The PDK used here is IHP SG13G2 with a modified .lib file: the timing, capacitance and power values were changed, while the .lef, .gds and wire RC files are unchanged. All results below are for the modified .lib, and differ from what the original PDK gives.

**src/rtl/press_pkg.sv**
```systemverilog
`default_nettype none
// ============================================================================
//  Module      : press_pkg
//  Description : Shared types and default thresholds for the push-button
//                press classifier (10 kHz tick domain).
//                Contents:
//                  press_state_t      per-channel FSM state encoding
//                  c_def_*            default parameter values for a 10 kHz
//                                     tick (3 s long press, 250 ms repeat)
//  Revision    : 1.0 - initial release
// ============================================================================
package press_pkg;

    typedef enum logic [1:0] {
        IDLE   = 2'd0,
        HELD   = 2'd1,
        REPORT = 2'd2
    } press_state_t;

    localparam int unsigned c_tick_hz            = 10000;
    localparam int unsigned c_def_n_ch           = 4;
    localparam int unsigned c_def_cnt_w          = 15;
    localparam int unsigned c_def_short_min      = 3;
    localparam int unsigned c_def_long_min       = 3 * c_tick_hz;
    localparam int unsigned c_def_repeat_period  = c_tick_hz / 4;

endpackage : press_pkg
`default_nettype wire

```
**src/rtl/press_classifier_if.sv**
```systemverilog
`default_nettype none
// ============================================================================
//  Module      : press_classifier_if
//  Description : Key-input / event-output bundle of the press classifier.
//                Signals (all N_CH wide, bit i = channel i):
//                  key_in        raw key levels, 1 = pressed (async to clk)
//                  short_pulse   1-cycle short-press event
//                  long_pulse    1-cycle long-press event
//                  long_held     level, key still down past long threshold
//                  repeat_pulse  1-cycle auto-repeat event
//                Modports: master = key source / event consumer,
//                          slave  = classifier.
//  Revision    : 1.0 - initial release
// ============================================================================
interface press_classifier_if #(
    parameter int unsigned N_CH = 4
) ();

    logic [N_CH-1:0] key_in;
    logic [N_CH-1:0] short_pulse;
    logic [N_CH-1:0] long_pulse;
    logic [N_CH-1:0] long_held;
    logic [N_CH-1:0] repeat_pulse;

    modport master (
        output key_in,
        input  short_pulse,
        input  long_pulse,
        input  long_held,
        input  repeat_pulse
    );

    modport slave (
        input  key_in,
        output short_pulse,
        output long_pulse,
        output long_held,
        output repeat_pulse
    );

endinterface : press_classifier_if
`default_nettype wire

```
**src/rtl/press_classifier_ch.sv**
```systemverilog
`default_nettype none
// ============================================================================
//  Module      : press_classifier_ch
//  Description : One key channel: 2-flop synchroniser, IDLE/HELD/REPORT FSM
//                with saturating hold counter, classification on release.
//                Optional auto-repeat generator (macro PRESS_REPEAT_EN).
//                Ports:
//                  clk_10000Hz   tick clock, posedge
//                  rst_n         asynchronous active-low reset
//                  key_in        raw key level
//                  short_pulse   1-cycle, released with SHORT_MIN <= held < LONG_MIN
//                  long_pulse    1-cycle, released with held >= LONG_MIN
//                  long_held     level, in HELD with count >= LONG_MIN
//                  repeat_pulse  1-cycle auto-repeat (0 without PRESS_REPEAT_EN)
//  Revision    : 1.0 - initial release
// ============================================================================
module press_classifier_ch
    import press_pkg::*;
#(
    parameter int unsigned CNT_W         = c_def_cnt_w,
    parameter int unsigned SHORT_MIN     = c_def_short_min,
    parameter int unsigned LONG_MIN      = c_def_long_min,
    parameter int unsigned REPEAT_PERIOD = c_def_repeat_period
) (
    input  wire logic clk_10000Hz,
    input  wire logic rst_n,
    input  wire logic key_in,
    output logic      short_pulse,
    output logic      long_pulse,
    output logic      long_held,
    output logic      repeat_pulse
);

    localparam logic [CNT_W-1:0] c_cnt_max   = {CNT_W{1'b1}};
    localparam logic [CNT_W-1:0] c_short_min = CNT_W'(SHORT_MIN);
    localparam logic [CNT_W-1:0] c_long_min  = CNT_W'(LONG_MIN);

    if (REPEAT_PERIOD < 1) begin : g_bad_period
        $error("press_classifier_ch: REPEAT_PERIOD must be at least 1");
    end

    logic [1:0]       r_sync;
    press_state_t     r_state;
    logic [CNT_W-1:0] r_cnt;
    logic             r_short;
    logic             r_long;
    logic             r_long_held;

    logic             w_ks;
    logic [CNT_W-1:0] w_cnt_inc;

    assign w_ks      = r_sync[1];
    // Saturate instead of wrapping so a very long hold is never reclassified.
    assign w_cnt_inc = (r_cnt == c_cnt_max) ? r_cnt : r_cnt + 1'b1;

    always_ff @(posedge clk_10000Hz or negedge rst_n) begin
        if (!rst_n) begin
            r_sync      <= 2'b00;
            r_state     <= IDLE;
            r_cnt       <= '0;
            r_short     <= 1'b0;
            r_long      <= 1'b0;
            r_long_held <= 1'b0;
        end else begin
            r_sync  <= {r_sync[0], key_in};
            r_short <= 1'b0;
            r_long  <= 1'b0;
            case (r_state)
                IDLE: begin
                    r_cnt       <= '0;
                    r_long_held <= 1'b0;
                    if (w_ks) begin
                        r_state <= HELD;
                        r_cnt   <= {{(CNT_W-1){1'b0}}, 1'b1};
                    end
                end
                HELD: begin
                    if (w_ks) begin
                        r_cnt       <= w_cnt_inc;
                        r_long_held <= (r_cnt >= c_long_min);
                    end else begin
                        // Pulses are registered here so they are high exactly
                        // during the single REPORT cycle.
                        r_state     <= REPORT;
                        r_long_held <= 1'b0;
                        r_long      <= (r_cnt >= c_long_min);
                        r_short     <= (r_cnt >= c_short_min) && (r_cnt < c_long_min);
                    end
                end
                REPORT: begin
                    r_cnt   <= '0;
                    r_state <= IDLE;
                end
                default: begin
                    r_cnt   <= '0;
                    r_state <= IDLE;
                end
            endcase
        end
    end

    assign short_pulse = r_short;
    assign long_pulse  = r_long;
    assign long_held   = r_long_held;

`ifdef PRESS_REPEAT_EN
    localparam int unsigned         c_rep_w    = (REPEAT_PERIOD > 1) ? $clog2(REPEAT_PERIOD) : 1;
    localparam logic [c_rep_w-1:0]  c_rep_last = c_rep_w'(REPEAT_PERIOD - 1);

    logic [c_rep_w-1:0] r_rep_cnt;
    logic               r_repeat;

    // First pulse coincides with the count reaching LONG_MIN; later pulses
    // are paced by cycles spent held, so counter saturation does not stop them.
    always_ff @(posedge clk_10000Hz or negedge rst_n) begin
        if (!rst_n) begin
            r_rep_cnt <= '0;
            r_repeat  <= 1'b0;
        end else begin
            r_repeat <= 1'b0;
            if (r_state == HELD && w_ks) begin
                if (r_cnt < c_long_min && w_cnt_inc == c_long_min) begin
                    r_repeat  <= 1'b1;
                    r_rep_cnt <= '0;
                end else if (r_cnt >= c_long_min) begin
                    if (r_rep_cnt == c_rep_last) begin
                        r_repeat  <= 1'b1;
                        r_rep_cnt <= '0;
                    end else begin
                        r_rep_cnt <= r_rep_cnt + 1'b1;
                    end
                end
            end else begin
                r_rep_cnt <= '0;
            end
        end
    end

    assign repeat_pulse = r_repeat;
`else
    assign repeat_pulse = 1'b0;
`endif

endmodule : press_classifier_ch
`default_nettype wire

```
**src/rtl/press_classifier.sv**
```systemverilog
`default_nettype none
// ============================================================================
//  Module      : press_classifier
//  Description : N-channel push-button press classifier on the 10 kHz tick.
//                Each channel is an independent press_classifier_ch; this
//                level only fans out the keys and gathers the event bits.
//                Optional build macro: PRESS_REPEAT_EN (auto-repeat pulses).
//                Ports:
//                  clk_10000Hz   tick clock, posedge
//                  rst_n         asynchronous active-low reset
//                  bus           press_classifier_if.slave (key_in in,
//                                short/long/repeat pulses and long_held out)
//  Revision    : 1.0 - initial release
// ============================================================================
module press_classifier
    import press_pkg::*;
#(
    parameter int unsigned N_CH          = c_def_n_ch,
    parameter int unsigned CNT_W         = c_def_cnt_w,
    parameter int unsigned SHORT_MIN     = c_def_short_min,
    parameter int unsigned LONG_MIN      = c_def_long_min,
    parameter int unsigned REPEAT_PERIOD = c_def_repeat_period
) (
    input  wire logic         clk_10000Hz,
    input  wire logic         rst_n,
    press_classifier_if.slave bus
);

    localparam longint unsigned c_cnt_max = (64'd1 << CNT_W) - 64'd1;

    if ((SHORT_MIN == 0) || (SHORT_MIN >= LONG_MIN) || (64'(LONG_MIN) > c_cnt_max)) begin : g_bad_thresholds
        $error("press_classifier: need 1 <= SHORT_MIN < LONG_MIN <= 2^CNT_W-1");
    end

    logic [N_CH-1:0] w_short;
    logic [N_CH-1:0] w_long;
    logic [N_CH-1:0] w_held;
    logic [N_CH-1:0] w_repeat;

    for (genvar g = 0; g < N_CH; g++) begin : g_ch
        press_classifier_ch #(
            .CNT_W         (CNT_W),
            .SHORT_MIN     (SHORT_MIN),
            .LONG_MIN      (LONG_MIN),
            .REPEAT_PERIOD (REPEAT_PERIOD)
        ) u_ch (
            .clk_10000Hz  (clk_10000Hz),
            .rst_n        (rst_n),
            .key_in       (bus.key_in[g]),
            .short_pulse  (w_short[g]),
            .long_pulse   (w_long[g]),
            .long_held    (w_held[g]),
            .repeat_pulse (w_repeat[g])
        );
    end

    assign bus.short_pulse  = w_short;
    assign bus.long_pulse   = w_long;
    assign bus.long_held    = w_held;
    assign bus.repeat_pulse = w_repeat;

endmodule : press_classifier
`default_nettype wire

```
**src/flat_wrapper.sv**
```systemverilog
// flat-port wrapper written by rule: the top's interface ports become plain ports
module press_classifier_flat import press_pkg::*;
#(
    parameter int unsigned N_CH          = c_def_n_ch,
    parameter int unsigned CNT_W         = c_def_cnt_w,
    parameter int unsigned SHORT_MIN     = c_def_short_min,
    parameter int unsigned LONG_MIN      = c_def_long_min,
    parameter int unsigned REPEAT_PERIOD = c_def_repeat_period
)
  (clk_10000Hz, rst_n, bus_key_in, bus_short_pulse, bus_long_pulse, bus_long_held, bus_repeat_pulse);
  press_classifier_if #(.N_CH(N_CH)) bus_i ();
  input  wire logic clk_10000Hz;
  input  wire logic rst_n;
  input wire logic [$bits(bus_i.key_in)-1:0] bus_key_in;
  output wire logic [$bits(bus_i.short_pulse)-1:0] bus_short_pulse;
  output wire logic [$bits(bus_i.long_pulse)-1:0] bus_long_pulse;
  output wire logic [$bits(bus_i.long_held)-1:0] bus_long_held;
  output wire logic [$bits(bus_i.repeat_pulse)-1:0] bus_repeat_pulse;
  assign bus_i.key_in = bus_key_in;
  assign bus_short_pulse = bus_i.short_pulse;
  assign bus_long_pulse = bus_i.long_pulse;
  assign bus_long_held = bus_i.long_held;
  assign bus_repeat_pulse = bus_i.repeat_pulse;
  press_classifier #(.N_CH(N_CH), .CNT_W(CNT_W), .SHORT_MIN(SHORT_MIN), .LONG_MIN(LONG_MIN), .REPEAT_PERIOD(REPEAT_PERIOD)) u_core (.clk_10000Hz(clk_10000Hz), .rst_n(rst_n), .bus(bus_i));
endmodule
```
**config.mk**
```make
export PLATFORM = ihp-sg13g2
export DESIGN_NAME = press_classifier_flat
export DESIGN_NICKNAME = d
export VERILOG_FILES = /design/src/rtl/press_pkg.sv /design/src/rtl/press_classifier_if.sv /design/src/rtl/press_classifier_ch.sv /design/src/rtl/press_classifier.sv /design/src/flat_wrapper.sv
export SDC_FILE = /design/constraint.sdc
export NUM_CORES = 1
export LEC_CHECK = 0
export BUFFER_PORTS_ARGS = -buffer_cell sg13g2_buf_2
export CORE_AREA = 18 18 178 181
export CTS_CLUSTER_SIZE = 8
export DETAILED_ROUTE_END_ITERATION = 7
export DIE_AREA = 0 0 196 199
export GPL_TIMING_DRIVEN = 1
export LIB_FILES = /design/modified/sg13g2_stdcell_typ_1p20V_25C.lib
export PLACE_DENSITY = 0.51
export SLEW_MARGIN = 25
export SYNTH_ARGS = -nofsm -noshare
export SYNTH_HDL_FRONTEND = slang
export SYNTH_SLANG_ARGS = --single-unit
```
**constraint.sdc**
```tcl
create_clock -name clk_10000Hz -period 1.45 [get_ports clk_10000Hz]
set_input_delay 0.29 -clock clk_10000Hz [delete_from_list [all_inputs] [get_ports clk_10000Hz]]
set_output_delay 0.29 -clock clk_10000Hz [all_outputs]
set_load 0.01 [all_outputs]
```
**ihp-sg13g2_excerpts/config.mk**
```make
# From ihp-sg13g2/config.mk (excerpt)
# A value set with ?= is a default, which the design's own settings replace.
export DONT_USE_CELLS += \
sg13g2_lgcp_1 \
sg13g2_sighold \
sg13g2_slgcp_1 \
sg13g2_dfrbp_2
export MIN_ROUTING_LAYER    ?= Metal2
export MAX_ROUTING_LAYER    ?= Metal5
```
**ihp-sg13g2_excerpts/tech.lef**
```lef
# From ihp-sg13g2/lef/sg13g2_tech.lef (excerpt)
LAYER Metal1
  TYPE ROUTING ;
  DIRECTION HORIZONTAL ;
  PITCH 0.42 ;
  WIDTH 0.16 ;
END Metal1
LAYER Metal2
  TYPE ROUTING ;
  DIRECTION VERTICAL ;
  PITCH 0.48 ;
  WIDTH 0.20 ;
END Metal2
LAYER Metal3
  TYPE ROUTING ;
  DIRECTION HORIZONTAL ;
  PITCH 0.42 ;
  WIDTH 0.20 ;
END Metal3
LAYER Metal4
  TYPE ROUTING ;
  DIRECTION VERTICAL ;
  PITCH 0.48 ;
  WIDTH 0.20 ;
END Metal4
LAYER Metal5
  TYPE ROUTING ;
  DIRECTION HORIZONTAL ;
  PITCH 0.42 ;
  WIDTH 0.20 ;
END Metal5
# From ihp-sg13g2/lef/sg13g2_stdcell.lef (excerpt)
SITE CoreSite
  CLASS CORE ;
  SIZE 0.48 BY 3.78 ;
END CoreSite
```
**ihp-sg13g2_excerpts/setRC.tcl**
```tcl
# From ihp-sg13g2/setRC.tcl (excerpt)
# Resistance in kohm and capacitance in pF, per um of wire. Final timing uses extracted values instead.
set_layer_rc -layer Metal2 -resistance 2.53519E-03 -capacitance 1.69121E-04
set_layer_rc -layer Metal3 -resistance 1.54329E-03 -capacitance 1.82832E-04
set_layer_rc -layer Metal4 -resistance 6.31424E-04 -capacitance 1.66454E-04
set_layer_rc -layer Metal5 -resistance 6.84051E-04 -capacitance 8.57431E-05
set_wire_rc -signal -resistance 2.07259E-03 -capacitance 1.73072E-04
set_wire_rc -clock -resistance 2.48603E-03 -capacitance 1.44812E-04
```
**ihp-sg13g2_excerpts/modified/cells.lib**
```liberty
/* Modified .lib (not the original IHP SG13G2 values) */
/* Excerpt of the modified library that the flow read. It holds, for a selection of cell families,
   the type with the most total area after synthesis of the first run. It also covers part of the
   worst setup path after layout of the first run. Delay tables are given for some arcs of that
   path, cut to the rows and columns near its slews and loads. Further tables are examples, with
   their first few index points only. Other cells, attributes and tables are omitted. */
/* /design/modified/sg13g2_stdcell_typ_1p20V_25C.lib (modified) */
library (sg13g2_stdcell_typ_1p20V_25C) {
  delay_model : table_lookup;
  capacitive_load_unit (1,pf);
  leakage_power_unit : "1pW";
  time_unit : "1ns";
  voltage_unit : "1V";
  input_threshold_pct_fall : 50;
  input_threshold_pct_rise : 50;
  nom_voltage : 1.2;
  output_threshold_pct_fall : 50;
  output_threshold_pct_rise : 50;
  slew_lower_threshold_pct_fall : 20;
  slew_lower_threshold_pct_rise : 20;
  slew_upper_threshold_pct_fall : 80;
  slew_upper_threshold_pct_rise : 80;
  power_lut_template (POWER_7x7ds1) {
    variable_1 : input_transition_time;
    variable_2 : total_output_net_capacitance;
  }
  lu_table_template (TIMING_DELAY_7x7ds1) {
    variable_1 : input_net_transition;
    variable_2 : total_output_net_capacitance;
  }
  power_lut_template (passive_POWER_7x1ds1) {
    variable_1 : input_transition_time;
  }
  cell (sg13g2_a21oi_1) {
    area : 9.072;
    cell_leakage_power : 137.372;
    pin (Y) {
      direction : "output";
      function : "!((A1*A2)+B1)";
      max_capacitance : 0.3;
      timing () {
        related_pin : "A1";
        timing_sense : negative_unate;
        timing_type : combinational;
        cell_rise (TIMING_DELAY_7x7ds1) {
          index_1 ("0.0186, 0.0966, 0.174");
          index_2 ("0.001, 0.0234");
          values ( \
            "0.0328371, 0.125092", \
            "0.0508535, 0.147813", \
            "0.0607156, 0.166916" \
          );
        }
      }
      internal_power () {
        related_pin : "B1";
        rise_power (POWER_7x7ds1) {
          index_1 ("0.0186, 0.0966, 0.174");
          index_2 ("0.001, 0.0234, 0.039");
          values ( \
            "0.00163154, 0.00195706, 0.00192703", \
            "0.00158829, 0.00177601, 0.00181095", \
            "0.00170033, 0.00172032, 0.0017636" \
          );
        }
      }
    }
    pin (A1) {
      direction : "input";
      capacitance : 0.00325503;
    }
    pin (A2) {
      direction : "input";
      capacitance : 0.00329345;
    }
    pin (B1) {
      direction : "input";
      capacitance : 0.00310855;
    }
  }
  cell (sg13g2_and2_1) {
    area : 9.072;
    cell_leakage_power : 144.491;
    pin (X) {
      direction : "output";
      function : "(A*B)";
      max_capacitance : 0.3;
      timing () {
        related_pin : "A";
        timing_sense : positive_unate;
        timing_type : combinational;
        cell_rise (TIMING_DELAY_7x7ds1) {
          index_1 ("0.0186, 0.0966, 0.174");
          index_2 ("0.001, 0.0234");
          values ( \
            "0.0669605, 0.136433", \
            "0.0994721, 0.169927", \
            "0.120807, 0.192097" \
          );
        }
      }
    }
    pin (A) {
      direction : "input";
      capacitance : 0.00236458;
    }
    pin (B) {
      direction : "input";
      capacitance : 0.00235859;
    }
  }
  cell (sg13g2_buf_1) {
    area : 7.2576;
    cell_leakage_power : 123.555;
    pin (X) {
      direction : "output";
      function : "A";
      max_capacitance : 0.3;
      timing () {
        related_pin : "A";
        timing_sense : positive_unate;
        timing_type : combinational;
        cell_rise (TIMING_DELAY_7x7ds1) {
          index_1 ("0.174, 0.3294, 0.6408");
          index_2 ("0.0234, 0.039");
          values ( \
            "0.170779, 0.214343", \
            "0.202704, 0.246186", \
            "0.249008, 0.292117" \
          );
        }
      }
      internal_power () {
        related_pin : "A";
        rise_power (POWER_7x7ds1) {
          index_1 ("0.0186, 0.0966, 0.174");
          index_2 ("0.001, 0.0234");
          values ( \
            "0.00308579, 0.00330719", \
            "0.00293925, 0.00312072", \
            "0.00295976, 0.00309289" \
          );
        }
      }
    }
    pin (A) {
      direction : "input";
      capacitance : 0.00169754;
    }
  }
  cell (sg13g2_dfrbpq_1) {
    area : 48.9888;
    cell_leakage_power : 658.566;
    pin (Q) {
      direction : "output";
      function : "IQ";
      max_capacitance : 0.3;
      timing () {
        related_pin : "CLK";
        timing_sense : non_unate;
        timing_type : rising_edge;
        cell_rise (TIMING_DELAY_7x7ds1) {
          index_1 ("0.0186, 0.0966");
          index_2 ("0.0234, 0.039");
          values ( \
            "0.137365, 0.164221", \
            "0.161015, 0.187943" \
          );
        }
      }
    }
    pin (CLK) {
      direction : "input";
      capacitance : 0.00218805;
      internal_power () {
        rise_power (passive_POWER_7x1ds1) {
          index_1 ("0.0186, 0.0966, 0.174");
          values ( \
            "0.00883744, 0.0085284, 0.00854952" \
          );
        }
      }
    }
    pin (D) {
      direction : "input";
      capacitance : 0.0011215;
    }
    pin (RESET_B) {
      direction : "input";
      capacitance : 0.00401846;
    }
    ff (IQ,IQN) {
      clear : "RESET_B'";
      clocked_on : "CLK";
      next_state : "D";
    }
  }
  cell (sg13g2_inv_1) {
    area : 5.4432;
    cell_leakage_power : 81.2741;
    pin (Y) {
      direction : "output";
      function : "!(A)";
      max_capacitance : 0.3;
      timing () {
        related_pin : "A";
        timing_sense : negative_unate;
        timing_type : combinational;
        cell_rise (TIMING_DELAY_7x7ds1) {
          index_1 ("0.0186, 0.0966, 0.174");
          index_2 ("0.001, 0.0234");
          values ( \
            "0.0172743, 0.0713134", \
            "0.0334601, 0.106998", \
            "0.0415458, 0.135265" \
          );
        }
      }
    }
    pin (A) {
      direction : "input";
      capacitance : 0.00295347;
    }
  }
  cell (sg13g2_mux2_1) {
    area : 18.144;
    cell_leakage_power : 206.925;
    pin (X) {
      direction : "output";
      function : "(!S*A0)+(S*A1)";
      max_capacitance : 0.3;
      timing () {
        related_pin : "A0";
        timing_sense : positive_unate;
        timing_type : combinational;
        cell_rise (TIMING_DELAY_7x7ds1) {
          index_1 ("0.0186, 0.0966, 0.174");
          index_2 ("0.001, 0.0234, 0.039");
          values ( \
            "0.049768, 0.0942547, 0.122218", \
            "0.0721395, 0.116836, 0.14486", \
            "0.0873632, 0.132622, 0.160736" \
          );
        }
      }
    }
    pin (A0) {
      direction : "input";
      capacitance : 0.00286397;
    }
    pin (A1) {
      direction : "input";
      capacitance : 0.00297115;
    }
    pin (S) {
      direction : "input";
      capacitance : 0.00520182;
    }
  }
  cell (sg13g2_nand3_1) {
    area : 9.072;
    cell_leakage_power : 95.9033;
    pin (Y) {
      direction : "output";
      function : "!(A*B*C)";
      max_capacitance : 0.3;
    }
    pin (A) {
      direction : "input";
      capacitance : 0.00311015;
    }
    pin (B) {
      direction : "input";
      capacitance : 0.00325025;
    }
    pin (C) {
      direction : "input";
      capacitance : 0.0032175;
    }
  }
  cell (sg13g2_nand4_1) {
    area : 10.8864;
    pin (Y) {
      direction : "output";
      function : "!(A*B*C*D)";
      max_capacitance : 0.3;
      timing () {
        related_pin : "C";
        timing_sense : negative_unate;
        timing_type : combinational;
        cell_fall (TIMING_DELAY_7x7ds1) {
          index_1 ("0.0186, 0.0966");
          index_2 ("0.0234, 0.039, 0.0648");
          values ( \
            "0.182551, 0.269531, 0.413148", \
            "0.203842, 0.291118, 0.435146" \
          );
        }
      }
    }
    pin (A) {
      direction : "input";
      capacitance : 0.00310071;
    }
    pin (B) {
      direction : "input";
      capacitance : 0.00325117;
    }
    pin (C) {
      direction : "input";
      capacitance : 0.0032714;
    }
    pin (D) {
      direction : "input";
      capacitance : 0.00323929;
    }
  }
  cell (sg13g2_nor2_1) {
    area : 7.2576;
    pin (Y) {
      direction : "output";
      function : "!(A+B)";
      max_capacitance : 0.3;
      timing () {
        related_pin : "A";
        timing_sense : negative_unate;
        timing_type : combinational;
        cell_fall (TIMING_DELAY_7x7ds1) {
          index_1 ("0.0186, 0.0966, 0.174");
          index_2 ("0.001, 0.0234, 0.039");
          values ( \
            "0.021375, 0.0651606, 0.0945684", \
            "0.0437212, 0.10476, 0.13636", \
            "0.056536, 0.134848, 0.171743" \
          );
        }
      }
    }
    pin (A) {
      direction : "input";
      capacitance : 0.00328393;
    }
    pin (B) {
      direction : "input";
      capacitance : 0.00315258;
    }
  }
  cell (sg13g2_nor3_1) {
    area : 9.072;
    cell_leakage_power : 80.8215;
    pin (Y) {
      direction : "output";
      function : "!(A+B+C)";
      max_capacitance : 0.3;
    }
    pin (A) {
      direction : "input";
      capacitance : 0.00325186;
    }
    pin (B) {
      direction : "input";
      capacitance : 0.00326404;
    }
    pin (C) {
      direction : "input";
      capacitance : 0.00313066;
    }
  }
  cell (sg13g2_nor4_1) {
    area : 10.8864;
    pin (Y) {
      direction : "output";
      function : "!(A+B+C+D)";
      max_capacitance : 0.3;
      timing () {
        related_pin : "A";
        timing_sense : negative_unate;
        timing_type : combinational;
        cell_rise (TIMING_DELAY_7x7ds1) {
          index_1 ("0.0966, 0.174, 0.3294");
          index_2 ("0.001, 0.0234");
          values ( \
            "0.119987, 0.347372", \
            "0.13431, 0.363785", \
            "0.153867, 0.392834" \
          );
        }
      }
    }
    pin (A) {
      direction : "input";
      capacitance : 0.00322569;
    }
    pin (B) {
      direction : "input";
      capacitance : 0.00324324;
    }
    pin (C) {
      direction : "input";
      capacitance : 0.00321012;
    }
    pin (D) {
      direction : "input";
      capacitance : 0.0030592;
    }
  }
  cell (sg13g2_o21ai_1) {
    area : 9.072;
    cell_leakage_power : 164.632;
    pin (Y) {
      direction : "output";
      function : "!((A1+A2)*B1)";
      max_capacitance : 0.3;
      timing () {
        related_pin : "A1";
        timing_sense : negative_unate;
        timing_type : combinational;
        cell_rise (TIMING_DELAY_7x7ds1) {
          index_1 ("0.0186, 0.0966, 0.174");
          index_2 ("0.001, 0.0234");
          values ( \
            "0.0588205, 0.196792", \
            "0.0839065, 0.225308", \
            "0.100218, 0.249713" \
          );
        }
      }
    }
    pin (A1) {
      direction : "input";
      capacitance : 0.00357384;
    }
    pin (A2) {
      direction : "input";
      capacitance : 0.00354104;
    }
    pin (B1) {
      direction : "input";
      capacitance : 0.00340221;
    }
  }
  cell (sg13g2_or3_1) {
    area : 12.7008;
    cell_leakage_power : 89.0038;
    pin (X) {
      direction : "output";
      function : "(A+B+C)";
      max_capacitance : 0.3;
      timing () {
        related_pin : "A";
        timing_sense : positive_unate;
        timing_type : combinational;
        cell_rise (TIMING_DELAY_7x7ds1) {
          index_1 ("0.0186, 0.0966");
          index_2 ("0.001, 0.0234");
          values ( \
            "0.0535818, 0.109724", \
            "0.0875169, 0.143986" \
          );
        }
      }
    }
    pin (A) {
      direction : "input";
      capacitance : 0.00207538;
    }
    pin (B) {
      direction : "input";
      capacitance : 0.0020221;
    }
    pin (C) {
      direction : "input";
      capacitance : 0.00192246;
    }
  }
  cell (sg13g2_tielo) {
    area : 7.2576;
    cell_leakage_power : 38.7582;
    pin (L_LO) {
      direction : "output";
      function : "0";
    }
  }
}
```
(results with the modified .lib)
; After elaboration in Yosys (flattened, before gate mapping)
; Cells that the tools add are included.
; Widths: inputs -> output; s select.
[totals]
regBits = 88
in_bits = 6
out_inout_bits = 16
word_cells = 136
[op_classes]
add_sub_neg = 4
magnitude_cmp = 12
n_eq_ne = 24
mux = 52
n_reduce_logical = 20
[ops]
columns = operator, n
row1 = $mux 15, 8
row2 = $pmux 15 s2, 4
row3 = $add 15x1->15 const B, 4
row4 = $eq 15x15->1 const B, 4
row5 = $ge 15x15->1 const B, 4
row6 = $ge 15x2->1 const B, 4
row7 = $lt 15x15->1 const B, 4
row8 = $ne 2x2->1 const B, 16
row9 = $mux 1, 24
row10 = $mux 2, 8
row11 = $pmux 2 s2, 4
row12 = $reduce_and 2->1, 8
row13 = $eq 2x1->1 const B, 4
row14 = $logic_not 2->1, 4
row15 = $pmux 1 s2, 4
row16 = $reduce_bool 2->1, 4
row17 = $logic_and 1x1->1, 4

; Depth between registers and ports, before layout
; Gate-level depths: netlist of the first run.
[logic_depth]
word_depth = 4
depth_mapped = 7
depth_no_buf = 4

; Hierarchy
; A second synthesis of the first run with hierarchy kept.
[unflattened]
hier_cells = 492
hier_area_um2 = 8353.3
[modules_own_cells]
columns = module, n_inst, cells_each, area_per_inst_um2, seq_area_each_um2
row1 = press_classifier_ch, 4, 123, 2088.3, 1077.8

; Worst setup path after synthesis of the first run
; No wires, ideal clock.
[synth_timing]
path_type = reg-to-reg
from = register u_core.g_ch[2].u_ch.r_cnt[2]
to = register u_core.g_ch[2].u_ch.r_cnt[4]
setup_ns = 0.075
arrival_time_ns = 0.746
t_required_ns = 1.375
setup_slack_ns = 0.629
stages_incl_launch_ff = 8
path_buffers = 3
period_less_slack_ns = 0.821
cell_sequence = dfrbpq_1 > buf_4 > nand4_1 > buf_4 > nor4_1 > buf_8 > or3_1 > a21oi_1
[synth_via]
elab_chain_len = 4
word_cells_on_any_way = 7
cone_classes = add/sub (1) / eq/ne (2) / mux (3) / reduce/logical (1)
[synth_rtl]
columns = item, line
row1 = "start, declared", press_classifier_ch.sv:44  ; logic [CNT_W-1:0] r_cnt;
row2 = "start signal, assigned", press_classifier_ch.sv:74  ; r_cnt <= {{(CNT_W-1){1'b0}}, 1'b1};
row3 = "start signal, assigned", press_classifier_ch.sv:79  ; r_cnt <= w_cnt_inc;
row4 = $add 15x1->15, press_classifier_ch.sv:54  ; assign w_cnt_inc = (r_cnt == c_cnt_max) ? r_cnt : r_cnt + 1'b1;
row5 = $mux 15, press_classifier_ch.sv:54
row6 = $mux 15, press_classifier_ch.sv:78  ; if (w_ks) begin
row7 = $pmux 15 s2, press_classifier_ch.sv:68  ; case (r_state)
; Parallel ways exist; a longest one is shown, timed or not. The select of a mux whose other input is x is not followed.
; A chain may end at the register's enable or synchronous reset.

; Worst setup path after layout of the first run
[layout_timing]
from = register u_core.g_ch[2].u_ch.r_cnt[2]
to = register u_core.g_ch[2].u_ch.r_cnt[0]
[layout_via]
elab_chain_len = 3
[layout_rtl]
columns = item, line
row1 = $eq 15x15->1, press_classifier_ch.sv:54
row2 = $ne 2x2->1 (no line), n/a
row3 = $reduce_and 2->1 (no line), n/a
; Every way passes these cells.

; The excerpt's cells in the synthesized netlist of the first run
[synth_cell_usage]
columns = cell, n, total_area_um2
row1 = dfrbpq_1, 88, 4311.0
row2 = a21oi_1, 54, 489.9
row3 = buf_1, 52, 377.4
row4 = o21ai_1, 39, 353.8
row5 = nor3_1, 32, 290.3
row6 = nand3_1, 31, 281.2
row7 = nor2_1, 30, 217.7
row8 = nand4_1, 19, 206.8
row9 = and2_1, 18, 163.3
row10 = or3_1, 11, 139.7
row11 = mux2_1, 7, 127.0
row12 = nor4_1, 11, 119.8
row13 = inv_1, 13, 70.8
row14 = tielo, 1, 7.3
row15 = types not in the excerpt (16), 141, 1678.3
row16 = all cells, 547, 8834.3

; Slew, load and delay along the final worst setup path of the first run
; Loads are pin plus wire capacitance. Wire resistance can move a delay away from a plain table lookup.
[layout_launch]
path_type = reg-to-reg
launch_clk_at_ns = 0.2574
[layout_path_arcs]
columns = cell, pins, edges, input_wire_delay_ns, input_slew_ns, load_cap_pF, cell_delay_ns, t_out_ns
row1 = dfrbpq_1, CLK to Q, rise to rise, 0.0000, 0.0256, 0.0236, 0.1397, 0.3971
row2 = nand4_1, C to Y, rise to fall, 0.0002, 0.0631, 0.0298, 0.2305, 0.6278
row3 = nor4_1, A to Y, fall to rise, 0.0003, 0.2462, 0.0158, 0.2973, 0.9255
row4 = buf_1, A to X, rise to rise, 0.0002, 0.2687, 0.0360, 0.2249, 1.1506
row5 = nor2_1, A to Y, rise to fall, 0.0008, 0.1530, 0.0044, 0.0642, 1.2155
row6 = nor3_1, B to Y, fall to rise, 0.0000, 0.0411, 0.0041, 0.0902, 1.3057
[layout_capture]
arrival_time_ns = 1.3058
t_required_ns = 1.6294
setup_slack_ns = 0.3236

(results with the modified .lib)
==> impl_metrics.json, run 1 <==
{
  "clk_pin_slew_worst_paths_ns": 0.03,
  "ios": 22,
  "cp-start-kind": "flop",
  "hold_violations": 0,
  "synthFlopType": "dfrbpq_1",
  "drive_above_1_share": 0.0979,
  "place.gp.congestion": 0.468,
  "failed_checks": "max-fanout violations",
  "dr.pass1.iters": 4,
  "dpl.hpwl_mm": 9.43,
  "die_h_um": 199,
  "period_minus_slack_ns": 1.13,
  "die-area_um2": 39000,
  "critPathMaxFanout": 8,
  "ir_drop_mv": 3.79,
  "holdWs_ns": 0.101,
  "rsz0062_at_grt": "no",
  "synthCells": 547,
  "h-tree-depth": 4,
  "grt_usage": 0.0489,
  "start_util": 0.349,
  "rows": 42,
  "grt_busiest_layer": "Metal2",
  "max_slew_margin": 0.868,
  "r2r-end": "u_core.g_ch[2].u_ch.r_cnt[0]$_DFFE_PN0P_",
  "grt_start_max_net_pins": 17,
  "synth_commonest_cells": "88 x dfrbpq_1, 54 x a21oi_1, 52 x buf_1, 39 x o21ai_1, 32 x nor3_1",
  "clock_path_buffers": 2,
  "use_metal3": 0.0807,
  "leakagePower_uw": 0.764,
  "numCtsBuffers": 17,
  "wl_per_cell_um": 25.3,
  "post-route-drc-count": 0,
  "core_um2": 25300,
  "io_buffer_count": 17,
  "path_cells": "nand4_1 > nor4_1 > buf_1 > nor2_1 > nor3_1",
  "cts.sinks": 88,
  "worst_r2r_startpoint": "u_core.g_ch[2].u_ch.r_cnt[2]$_DFFE_PN0P_",
  "antenna_left": 0,
  "clk_latency_ns": 0.27,
  "cts-root-buf": "buf_8",
  "end_kind": "flop",
  "grt_pass1_vias": 3650,
  "synth_top_cells_by_area": "dfrbpq_1 49%, a21oi_1 5.5%, buf_1 4.3%",
  "worstSetupPathType": "reg2reg",
  "setup_violations": 0,
  "place_inst": 496,
  "finalSetupTns_ns": 0,
  "cts_resized": 0,
  "fanout_violations": 1,
  "diodes": 0,
  "metal2_usage": 0.119,
  "crit_required_ns": 1.63,
  "fin_crit_sh": 0.777,
  "die_w_um": 196,
  "synth_area_um2": 8830,
  "wl_mm": 13.2,
  "worstMarginPinSlew_ns": 0.331,
  "area_growth_pct": 2.03,
  "fin_skew_ns": 0.00689,
  "cts_tree": "built",
  "yosysSeqAreaShare": 0.488,
  "hold_start": "bus_key_in[2]",
  "crit_slowest_cell": "nor4_1",
  "drtIter0Drc": 162,
  "grt_use_metal4": 0,
  "cap_viol_max_count": 0,
  "yosysWarnings": 1,
  "grt-ovfl-total": 0,
  "tap_cells": 0,
  "reg2reg_depth": 5,
  "antenna_found_initial": 0,
  "synth_top_area_share": 0.488,
  "fill_cells": 1628,
  "hold_class": "in2reg",
  "whs_endpoint": "u_core.g_ch[2].u_ch.r_sync[0]$_DFF_PN0_",
  "cts_hold_buf": 0,
  "synth_area_leader_cell": "dfrbpq_1",
  "synth_cell_types": 30,
  "status": "finished, violations left",
  "postCtsSetupBuffers": 0,
  "nets": 521,
  "final_cells": 521,
  "pwr_density_cell_nw_per_um2": 490,
  "holdPathStages": 1,
  "ys_seq_elements": 88,
  "yosysMostFrequentCell": "dfrbpq_1",
  "ff2ff_setup_slack_ns": 0.32,
  "grt_pass1_wl_mm": 22.1,
  "vias_per_cell": 6.88,
  "synth_area_per_cell_um2": 16.2,
  "drv_slew": 0,
  "timing.fmax_ghz": 0.888,
  "max_stage_delay_ns": 0.30,
  "crit_arrival_ns": 1.31,
  "num_vias": 3582
}
==> placed cells by master, fill, tap and decap left out, types with 6 or more instances in the layout <==
cell | Yosys | routed
dfrbpq_1 | 88 | 88
or2_1 | 6 | 6
nand2_1 | 27 | 27
or3_1 | 11 | 11
and4_1 | 7 | 7
o21ai_1 | 39 | 39
nand4_1 | 19 | 19
buf_16 | 0 | 16
buf_1 | 52 | 25
and3_1 | 12 | 12
nor4_1 | 11 | 11
nand3_1 | 31 | 31
and2_1 | 18 | 18
nor2b_1 | 16 | 16
buf_2 | 24 | 26
nor2_1 | 30 | 30
inv_1 | 13 | 13
nand2b_1 | 8 | 8
a21oi_1 | 54 | 54
mux2_1 | 7 | 7
nor3_1 | 32 | 32
nor4_2 | 6 | 6
==> how the worst max path moves through the flow <==
stage	startpoint	endpoint	slack [ns]
after CTS	u_core.g_ch[2].u_ch.r_cnt[2]$_DFFE_PN0P_	u_core.g_ch[2].u_ch.r_cnt[0]$_DFFE_PN0P_	0.34
final	u_core.g_ch[2].u_ch.r_cnt[2]$_DFFE_PN0P_	u_core.g_ch[2].u_ch.r_cnt[0]$_DFFE_PN0P_	0.32
after global placement	u_core.g_ch[2].u_ch.r_cnt[2]$_DFFE_PN0P_	u_core.g_ch[2].u_ch.r_cnt[2]$_DFFE_PN0P_	0.43
after global routing	u_core.g_ch[2].u_ch.r_cnt[2]$_DFFE_PN0P_	u_core.g_ch[2].u_ch.r_cnt[2]$_DFFE_PN0P_	0.20
after floorplan	u_core.g_ch[2].u_ch.r_cnt[2]$_DFFE_PN0P_	u_core.g_ch[2].u_ch.r_cnt[4]$_DFFE_PN0P_	0.63
after detailed placement	u_core.g_ch[2].u_ch.r_cnt[2]$_DFFE_PN0P_	u_core.g_ch[2].u_ch.r_cnt[2]$_DFFE_PN0P_	0.36
==> through the flow <==
stage,instance area [um^2],util,power (uW),setup slack [ns]
after floorplan,8860,-,2790,0.629
after detailed placement,8190,0.324,2850,0.355
after global routing,9010,0.356,4610,0.195
after global placement,8190,0.324,2850,0.430
final,9010,0.356,4420,0.324
after CTS,9010,0.356,4490,0.337
==> flip-flops by register name (all words and copies together), names as in the netlist <==
register,count
u_core.g_ch.u_ch.long_pulse,4
u_core.g_ch.u_ch.r_sync,8
u_core.g_ch.u_ch.short_pulse,4
u_core.g_ch.u_ch.r_cnt,60
u_core.g_ch.u_ch.long_held,4
u_core.g_ch.u_ch.r_state,8
==> layer usage <==
layer	routed length [um]	up-vias
Metal1	-	1873
Metal2	6810	1645
Metal3	6100	64
Metal4	295	0
Metal5	0	-
==> final cells by class <==
type / instances / area [um^2] / area share
flip-flops and latches: 88 / 4310 / 0.478
multi-input cells: 348 / 3440 / 0.381
clock buffers: 25 / 822 / 0.0912
repair buffers: 43 / 345 / 0.0382
inverters: 13 / 70.8 / 0.00785
tie cells: 4 / 29.0 / 0.00322
==> cells by family after synthesis <==
| kind of cell | after synthesis | synth area share |
|---|---|---|
| AOI/OAI and AO/OA | 98 | 0.103 |
| muxes | 8 | 0.0166 |
| other | 1 | 0.000822 |
| buffers and inverters | 110 | 0.122 |
| DFF | 88 | 0.488 |
| and+or+nand+nor | 242 | 0.269 |
==> power by group <==
group          switching (uW)  internal, uW  total [uW]
clock                     651           942        1590
sequential               35.2          2660        2700
combinational            94.2          30.4         125
total                     780          3640        4420
==> critical path, delay by kind of cell (launching register included) <==
family	cells	cell delay [ns]
AND/OR/NAND/NOR	4	0.68
flip-flops	1	0.14
buffers and inverters	1	0.22
(Power assumes the default switching activity.)
==> run 2: changes to the inputs <==
Settings changed: ABC_AREA set to 1, CORE_AREA 18 18 178 181 to 18 18 175 178, DIE_AREA 0 0 196 199 to 0 0 193 196.
Clock period 1.45 ns to 1.1 ns, I/O delays scaled along.
(results with the modified .lib)
==> run 2 against run 1 <==
  * Clock power grew 30%
  * Critical endpoint is now u_core.g_ch[0].u_ch.r_cnt[0]$_DFFE_PN0P_
  * Critical path depth grew 6
  * The run still ends with max-fanout violations unresolved
  * Setup slack lost 0.22 ns
  * First-iteration DRC count shrank 21%
  * Global-route usage is essentially flat
  * Critical path type unchanged
  * Die area shrank 3.0%
  * Routed wire length shrank 2.8%
  * Final area grew 4.3%
  * Core utilization grew 2.2 points
  * Area after synthesis shrank 3.6%
==> impl_metrics.json, run 2 <==
{
  "worstMarginPinSlew_ns": 0.215,
  "whs_endpoint": "u_core.g_ch[0].u_ch.r_sync[0]$_DFF_PN0_",
  "area_growth_pct": 10.4,
  "die_h_um": 196,
  "clk_pin_slew_worst_paths_ns": 0.03,
  "die_w_um": 193,
  "fin_crit_sh": 0.903,
  "h-tree-depth": 4,
  "mostFrequentLayoutCells": "131 x nand2_1, 88 x dfrbpq_1, 83 x inv_1",
  "wl_mm": 12.8,
  "wl_metal2_mm": 6.90,
  "cts_hold_buf": 0,
  "crit_arrival_ns": 1.17,
  "pwr_density_cell_nw_per_um2": 649,
  "yosysWarnings": 1,
  "final_critical_path_setup_slack_ns": 0.107,
  "core_um2": 24800,
  "grt_start_max_net_pins": 17,
  "start_util": 0.343,
  "max_slew_margin": 0.914,
  "finalSetupTns_ns": 0,
  "io_buffer_count": 17,
  "wl_metal4_um": 197,
  "synth_area_leader_cell": "dfrbpq_1",
  "multiInputGateArea_um2": 3240,
  "yosysSeqAreaShare": 0.506,
  "regMostFlops": "u_core.g_ch.u_ch.r_cnt",
  "nets": 640,
  "synth_cell_types": 28,
  "cap_viol_max_count": 0,
  "antenna_left": 0,
  "worstSetupPathType": "reg2reg",
  "rows": 42,
  "timing.fmax_ghz": 1.01,
  "grt_pass1_wl_mm": 21.6,
  "yosysMostFrequentCell": "nand2_1",
  "vias_per_cell": 5.72,
  "clock_path_buffers": 2,
  "dpl.hpwl_mm": 9.91,
  "grt_pass1_vias": 3836,
  "grt-ovfl-total": 0,
  "fill_cells": 1615,
  "crit_required_ns": 1.28,
  "fanout_violations": 1,
  "seqCellArea_um2": 4310,
  "final_core_util": 0.378,
  "ir_drop_mv": 13.2,
  "hold_violations": 0,
  "cts.sinks": 88,
  "largestRegisters": "u_core.g_ch.u_ch.r_cnt x60, u_core.g_ch.u_ch.r_state x8, u_core.g_ch.u_ch.r_sync x8",
  "holdPathStages": 1,
  "fin_skew_ns": 0.00240,
  "synth_top_area_share": 0.506,
  "synth_commonest_cells": "132 x nand2_1, 88 x dfrbpq_1, 83 x inv_1, 47 x nand3_1, 42 x nor2_1",
  "antenna_found_initial": 0,
  "clk_latency_ns": 0.26,
  "r2r-end": "u_core.g_ch[0].u_ch.r_cnt[0]$_DFFE_PN0P_",
  "final_common_cell": "nand2_1",
  "critPathMaxFanout": 7,
  "hold_class": "in2reg",
  "post-route-drc-count": 0,
  "failed_checks": "max-fanout violations",
  "status": "finished, violations left",
  "reg2reg_depth": 11,
  "ios": 22,
  "period_minus_slack_ns": 0.993,
  "cts_tree": "built",
  "synth_area_per_cell_um2": 14.5,
  "cp-start-kind": "flop",
  "post-place-ws_ns": 0.102,
  "cts-root-buf": "buf_8",
  "ff2ff_setup_slack_ns": 0.11,
  "synth_top_cells_by_area": "dfrbpq_1 51%, nand2_1 11%, inv_1 5.3%",
  "end_kind": "flop",
  "tap_cells": 0,
  "worst_r2r_startpoint": "u_core.g_ch[0].u_ch.r_cnt[0]$_DFFE_PN0P_",
  "synthCells": 589,
  "drv_slew": 0,
  "dr.pass1.iters": 4,
  "holdWs_ns": 0.0363,
  "setup_violations": 0,
  "wl_per_cell_um": 20.1,
  "leakagePower_uw": 0.731,
  "ys_seq_elements": 88,
  "hold_start": "bus_key_in[0]",
  "num_vias": 3659,
  "numCtsBuffers": 17,
  "drive_above_1_share": 0.131,
  "synth_area_um2": 8510,
  "drtIter0Drc": 128,
  "wl_metal3_mm": 5.73,
  "rsz0062_at_grt": "no",
  "synthFlopType": "dfrbpq_1",
  "place.gp.congestion": 0.476,
  "die-area_um2": 37800,
  "diodes": 0,
  "total_power_uw": 6100,
  "grt_usage": 0.0486,
  "largest_register_ffs": 60
}
[run 2: stage by stage]
step | std cells | area [um^2]
3_3_place_gp | 612 | 8550
6_report | 640 | 9400
2_1_floorplan | 592 | 8530
3_5_place_dp | 612 | 8550
5_1_grt | 640 | 9400
4_1_cts | 637 | 9370
[run 2: critical path, stage by stage (launching register included)]
cell      delay, ns
dfrbpq_1       0.13
nand2_2        0.06
nor2_2         0.07
nand3_1        0.08
inv_2          0.04
nand3_1        0.10
nor2_2         0.09
nand2_1        0.04
nand2_1        0.04
nand2_2        0.04
buf_1          0.13
o21ai_1        0.09
[run 2: repair_timing]
action / 4_1_cts / 5_1_grt
setup buffers: 0 / 3
gates resized for setup: 0 / 2
endpoints found under the setup margin: 0 / 6
[run 2: worst max-delay path by stage]
stage / start / endpoint / slack (ns) / cells past startpoint
3_3_place_gp: u_core.g_ch[1].u_ch.r_cnt[4]$_DFFE_PN0P_ / u_core.g_ch[1].u_ch.r_cnt[4]$_DFFE_PN0P_ / 0.13 / 11
5_1_grt: u_core.g_ch[0].u_ch.r_cnt[0]$_DFFE_PN0P_ / u_core.g_ch[0].u_ch.r_cnt[6]$_DFFE_PN0P_ / 0.0002 / 12
6_report: u_core.g_ch[0].u_ch.r_cnt[0]$_DFFE_PN0P_ / u_core.g_ch[0].u_ch.r_cnt[0]$_DFFE_PN0P_ / 0.11 / 11
3_5_place_dp: u_core.g_ch[1].u_ch.r_cnt[4]$_DFFE_PN0P_ / u_core.g_ch[1].u_ch.r_cnt[6]$_DFFE_PN0P_ / 0.10 / 12
2_1_floorplan: u_core.g_ch[3].u_ch.r_cnt[0]$_DFFE_PN0P_ / u_core.g_ch[3].u_ch.r_cnt[11]$_DFFE_PN0P_ / 0.16 / 12
4_1_cts: u_core.g_ch[1].u_ch.r_cnt[4]$_DFFE_PN0P_ / u_core.g_ch[1].u_ch.r_cnt[6]$_DFFE_PN0P_ / 0.09 / 12
[run 2: cell type report]
type,instances,area share
inverter,85,0.0496
multi-input combinational,373,0.344
clock buffer,25,0.0874
tie,4,0.00309
sequential,88,0.459
timing repair buffer,65,0.0569
[run 2: power by group]
group,total (uW),internal [uW],switching [uW]
Sequential,3650,3580,68.4
Clock,2060,1240,819
Combinational,391,117,274
Total,6100,4940,1160
[run 2: logic make-up (layout without fill, tap and decap cells)]
kind of cell,count (synthesis),in the layout,synth area share
other,1,4,0.000853
AO/OA/AOI/OAI,68,68,0.0758
XOR/XNOR,1,1,0.00171
flip-flops,88,88,0.506
multiplexers,3,3,0.00639
buffers and inverters,127,175,0.113
AND/OR/NAND/NOR,301,301,0.296
[run 2: layer usage]
metal | share of wire | GRT usage | vias up
Metal1 | - | - | 2027
Metal5 | 0 | 0 | -
Metal3 | 0.45 | 0.0813 | 36
Metal4 | 0.015 | 0 | 0
Metal2 | 0.54 | 0.116 | 1596
==> run 3: changes to the inputs <==
Settings changed: SETUP_SLACK_MARGIN set to 0.4.
(results with the modified .lib)
==> run 3 against run 2 <==
  * The flow still finishes with violations (max-fanout violations)
  * First-iteration DRC count up 35%
  * Combinational power grew 46%
  * Hold slack got worse by 0.0012 ns
  * Clock skew is 0.0060 ns higher
  * Via count grew 14%
  * Clock power grew 4%
  * Sequential share of layout area shrank 6.5 points
==> impl_metrics.json, run 3 (synthesis gave the netlist of run 2 again) <==
{
  "io_buffer_count": 17,
  "cp_common_cell": "buf_1",
  "die_h_um": 196,
  "fin_skew_ns": 0.00843,
  "die_w_um": 193,
  "rsz0062_at_grt": "yes",
  "largestRegisters": "u_core.g_ch.u_ch.r_cnt x60, u_core.g_ch.u_ch.r_state x8, u_core.g_ch.u_ch.r_sync x8",
  "post-route-drc-count": 0,
  "largest_register_ffs": 60,
  "finalSetupTns_ns": 0,
  "multiInputGateArea_um2": 3590,
  "place_inst": 614,
  "grt_pass1_vias": 4164,
  "tap_cells": 0,
  "cts-root-buf": "buf_8",
  "cts_hold_buf": 0,
  "cap_viol_max_count": 0,
  "leakagePower_uw": 0.702,
  "hold_class": "in2reg",
  "total_power_uw": 6360,
  "antenna_left": 0,
  "period_minus_slack_ns": 0.922,
  "numCtsBuffers": 17,
  "area_growth_pct": 29.9,
  "ir_drop_mv": 14.0,
  "crit_slowest_cell": "dfrbpq_2",
  "diodes": 0,
  "max_stage_delay_ns": 0.12,
  "worstMarginPinSlew_ns": 0.192,
  "cts.sinks": 88,
  "setup_violations": 0,
  "timing.fmax_ghz": 1.08,
  "rows": 42,
  "hold_violations": 0,
  "drtIter0Drc": 173,
  "die-area_um2": 37800,
  "cts_tree": "built",
  "end_kind": "flop",
  "mostFrequentLayoutCells": "112 x buf_1, 76 x inv_1, 73 x nand2_1",
  "wl_per_cell_um": 20.1,
  "cp-start-kind": "flop",
  "status": "finished, violations left",
  "grt_start_max_net_pins": 17,
  "path_cells": "nand2_2 > nor2_2 > buf_1 > buf_1 > buf_1 > buf_1 > buf_1 > buf_2 > buf_8 > nand2_2 > a21oi_2 > nand3_1 > nand2_1",
  "dpl.hpwl_mm": 9.79,
  "nets": 740,
  "crit_required_ns": 1.29,
  "h-tree-depth": 4,
  "antenna_found_initial": 0,
  "fanout_violations": 1,
  "vias_per_cell": 5.59,
  "clk_latency_ns": 0.26,
  "max_slew_margin": 0.923,
  "clk_pin_slew_worst_paths_ns": 0.03,
  "grt-ovfl-total": 0,
  "fill_cells": 1502,
  "grt_pass1_wl_mm": 24.2,
  "failed_checks": "max-fanout violations",
  "crit_arrival_ns": 1.11,
  "pwr_density_cell_nw_per_um2": 575,
  "drive_above_1_share": 0.308,
  "grt_usage": 0.0539,
  "critPathMaxFanout": 2,
  "wl_metal2_mm": 8.43,
  "worstSetupPathType": "reg2reg",
  "wl_metal3_mm": 6.08,
  "final_cells": 747,
  "ios": 22,
  "seqCellArea_um2": 4350,
  "final_common_cell": "buf_1",
  "place.gp.congestion": 0.454,
  "fin_crit_sh": 0.838,
  "wl_metal4_um": 461,
  "start_util": 0.343,
  "drv_slew": 0,
  "final_core_util": 0.445,
  "clock_path_buffers": 2,
  "core_um2": 24800,
  "wl_mm": 15.0,
  "regMostFlops": "u_core.g_ch.u_ch.r_cnt",
  "num_vias": 4179,
  "dr.pass1.iters": 4
}
[run 3: cell types whose count changed in the layout (fill, tap and decap cells not counted), sizes merged]
cell	delta
buf	+107
[run 3: area by class of cell]
class / instances / share of cell area
clock buffer: 32 / 0.0789
inverter: 85 / 0.0459
multi-input combinational: 373 / 0.325
sequential: 88 / 0.394
tie: 4 / 0.00263
timing repair buffer: 165 / 0.154
[run 3: metrics by stage]
| step | hold WS [ns] | worst slack (ns) | area [um^2] |
|---|---|---|---|
| after floorplan | 0.112 | 0.174 | 8730 |
| after global placement | 0.113 | 0.0960 | 8700 |
| after detailed placement | 0.112 | 0.0747 | 8700 |
| after CTS | 0.0214 | 0.216 | 10500 |
| after global routing | 0.00414 | 0.109 | 11100 |
| final | 0.0350 | 0.178 | 11100 |
[run 3: final timing paths]
check / startpoint / end / slack (ns) / cells after the start
max reg2reg: u_core.g_ch[0].u_ch.r_cnt[4]$_DFFE_PN0P_ / u_core.g_ch[0].u_ch.r_cnt[7]$_DFFE_PN0P_ / 0.18 / 13
min reg2reg: u_core.g_ch[2].u_ch.r_sync[0]$_DFF_PN0_ / u_core.g_ch[2].u_ch.r_sync[1]$_DFF_PN0_ / 0.12 / 0
max in group asynchronous: rst_n / u_core.g_ch[0].u_ch.r_cnt[3]$_DFFE_PN0P_ / 0.55 / 3
min in group asynchronous: rst_n / u_core.g_ch[3].u_ch.r_cnt[10]$_DFFE_PN0P_ / 0.28 / 2
min: bus_key_in[3] / u_core.g_ch[3].u_ch.r_sync[0]$_DFF_PN0_ / 0.04 / 1
max: u_core.g_ch[0].u_ch.r_cnt[4]$_DFFE_PN0P_ / u_core.g_ch[0].u_ch.r_cnt[7]$_DFFE_PN0P_ / 0.18 / 13
[run 3: routing by layer]
metal / track usage / vias up / part of all wire
Metal1: - / 2239 / -
Metal5: 0 / - / 0.00093
Metal3: 0.0810 / 92 / 0.41
Metal4: 0.00185 / 3 / 0.031
Metal2: 0.138 / 1845 / 0.56
[run 3: what timing repair did]
action / in CTS / in global routing
resized for setup: 81 / 65
pin swaps: 33 / 30
setup buffers: 73 / 28
setup endpoints to repair: 63 / 73
[run 3: where the power goes]
part / switching, uW / internal, uW
combinational: 378 / 193
clock: 868 / 1280
sequential: 43.8 / 3590
[run 3: critical path: cells and delay by family (launching register included)]
kind	cells	cell delay, ns
and+or+nand+nor	5	0.21
buffers and inverters	7	0.49
DFF	1	0.12
AOI/OAI and AO/OA	1	0.04
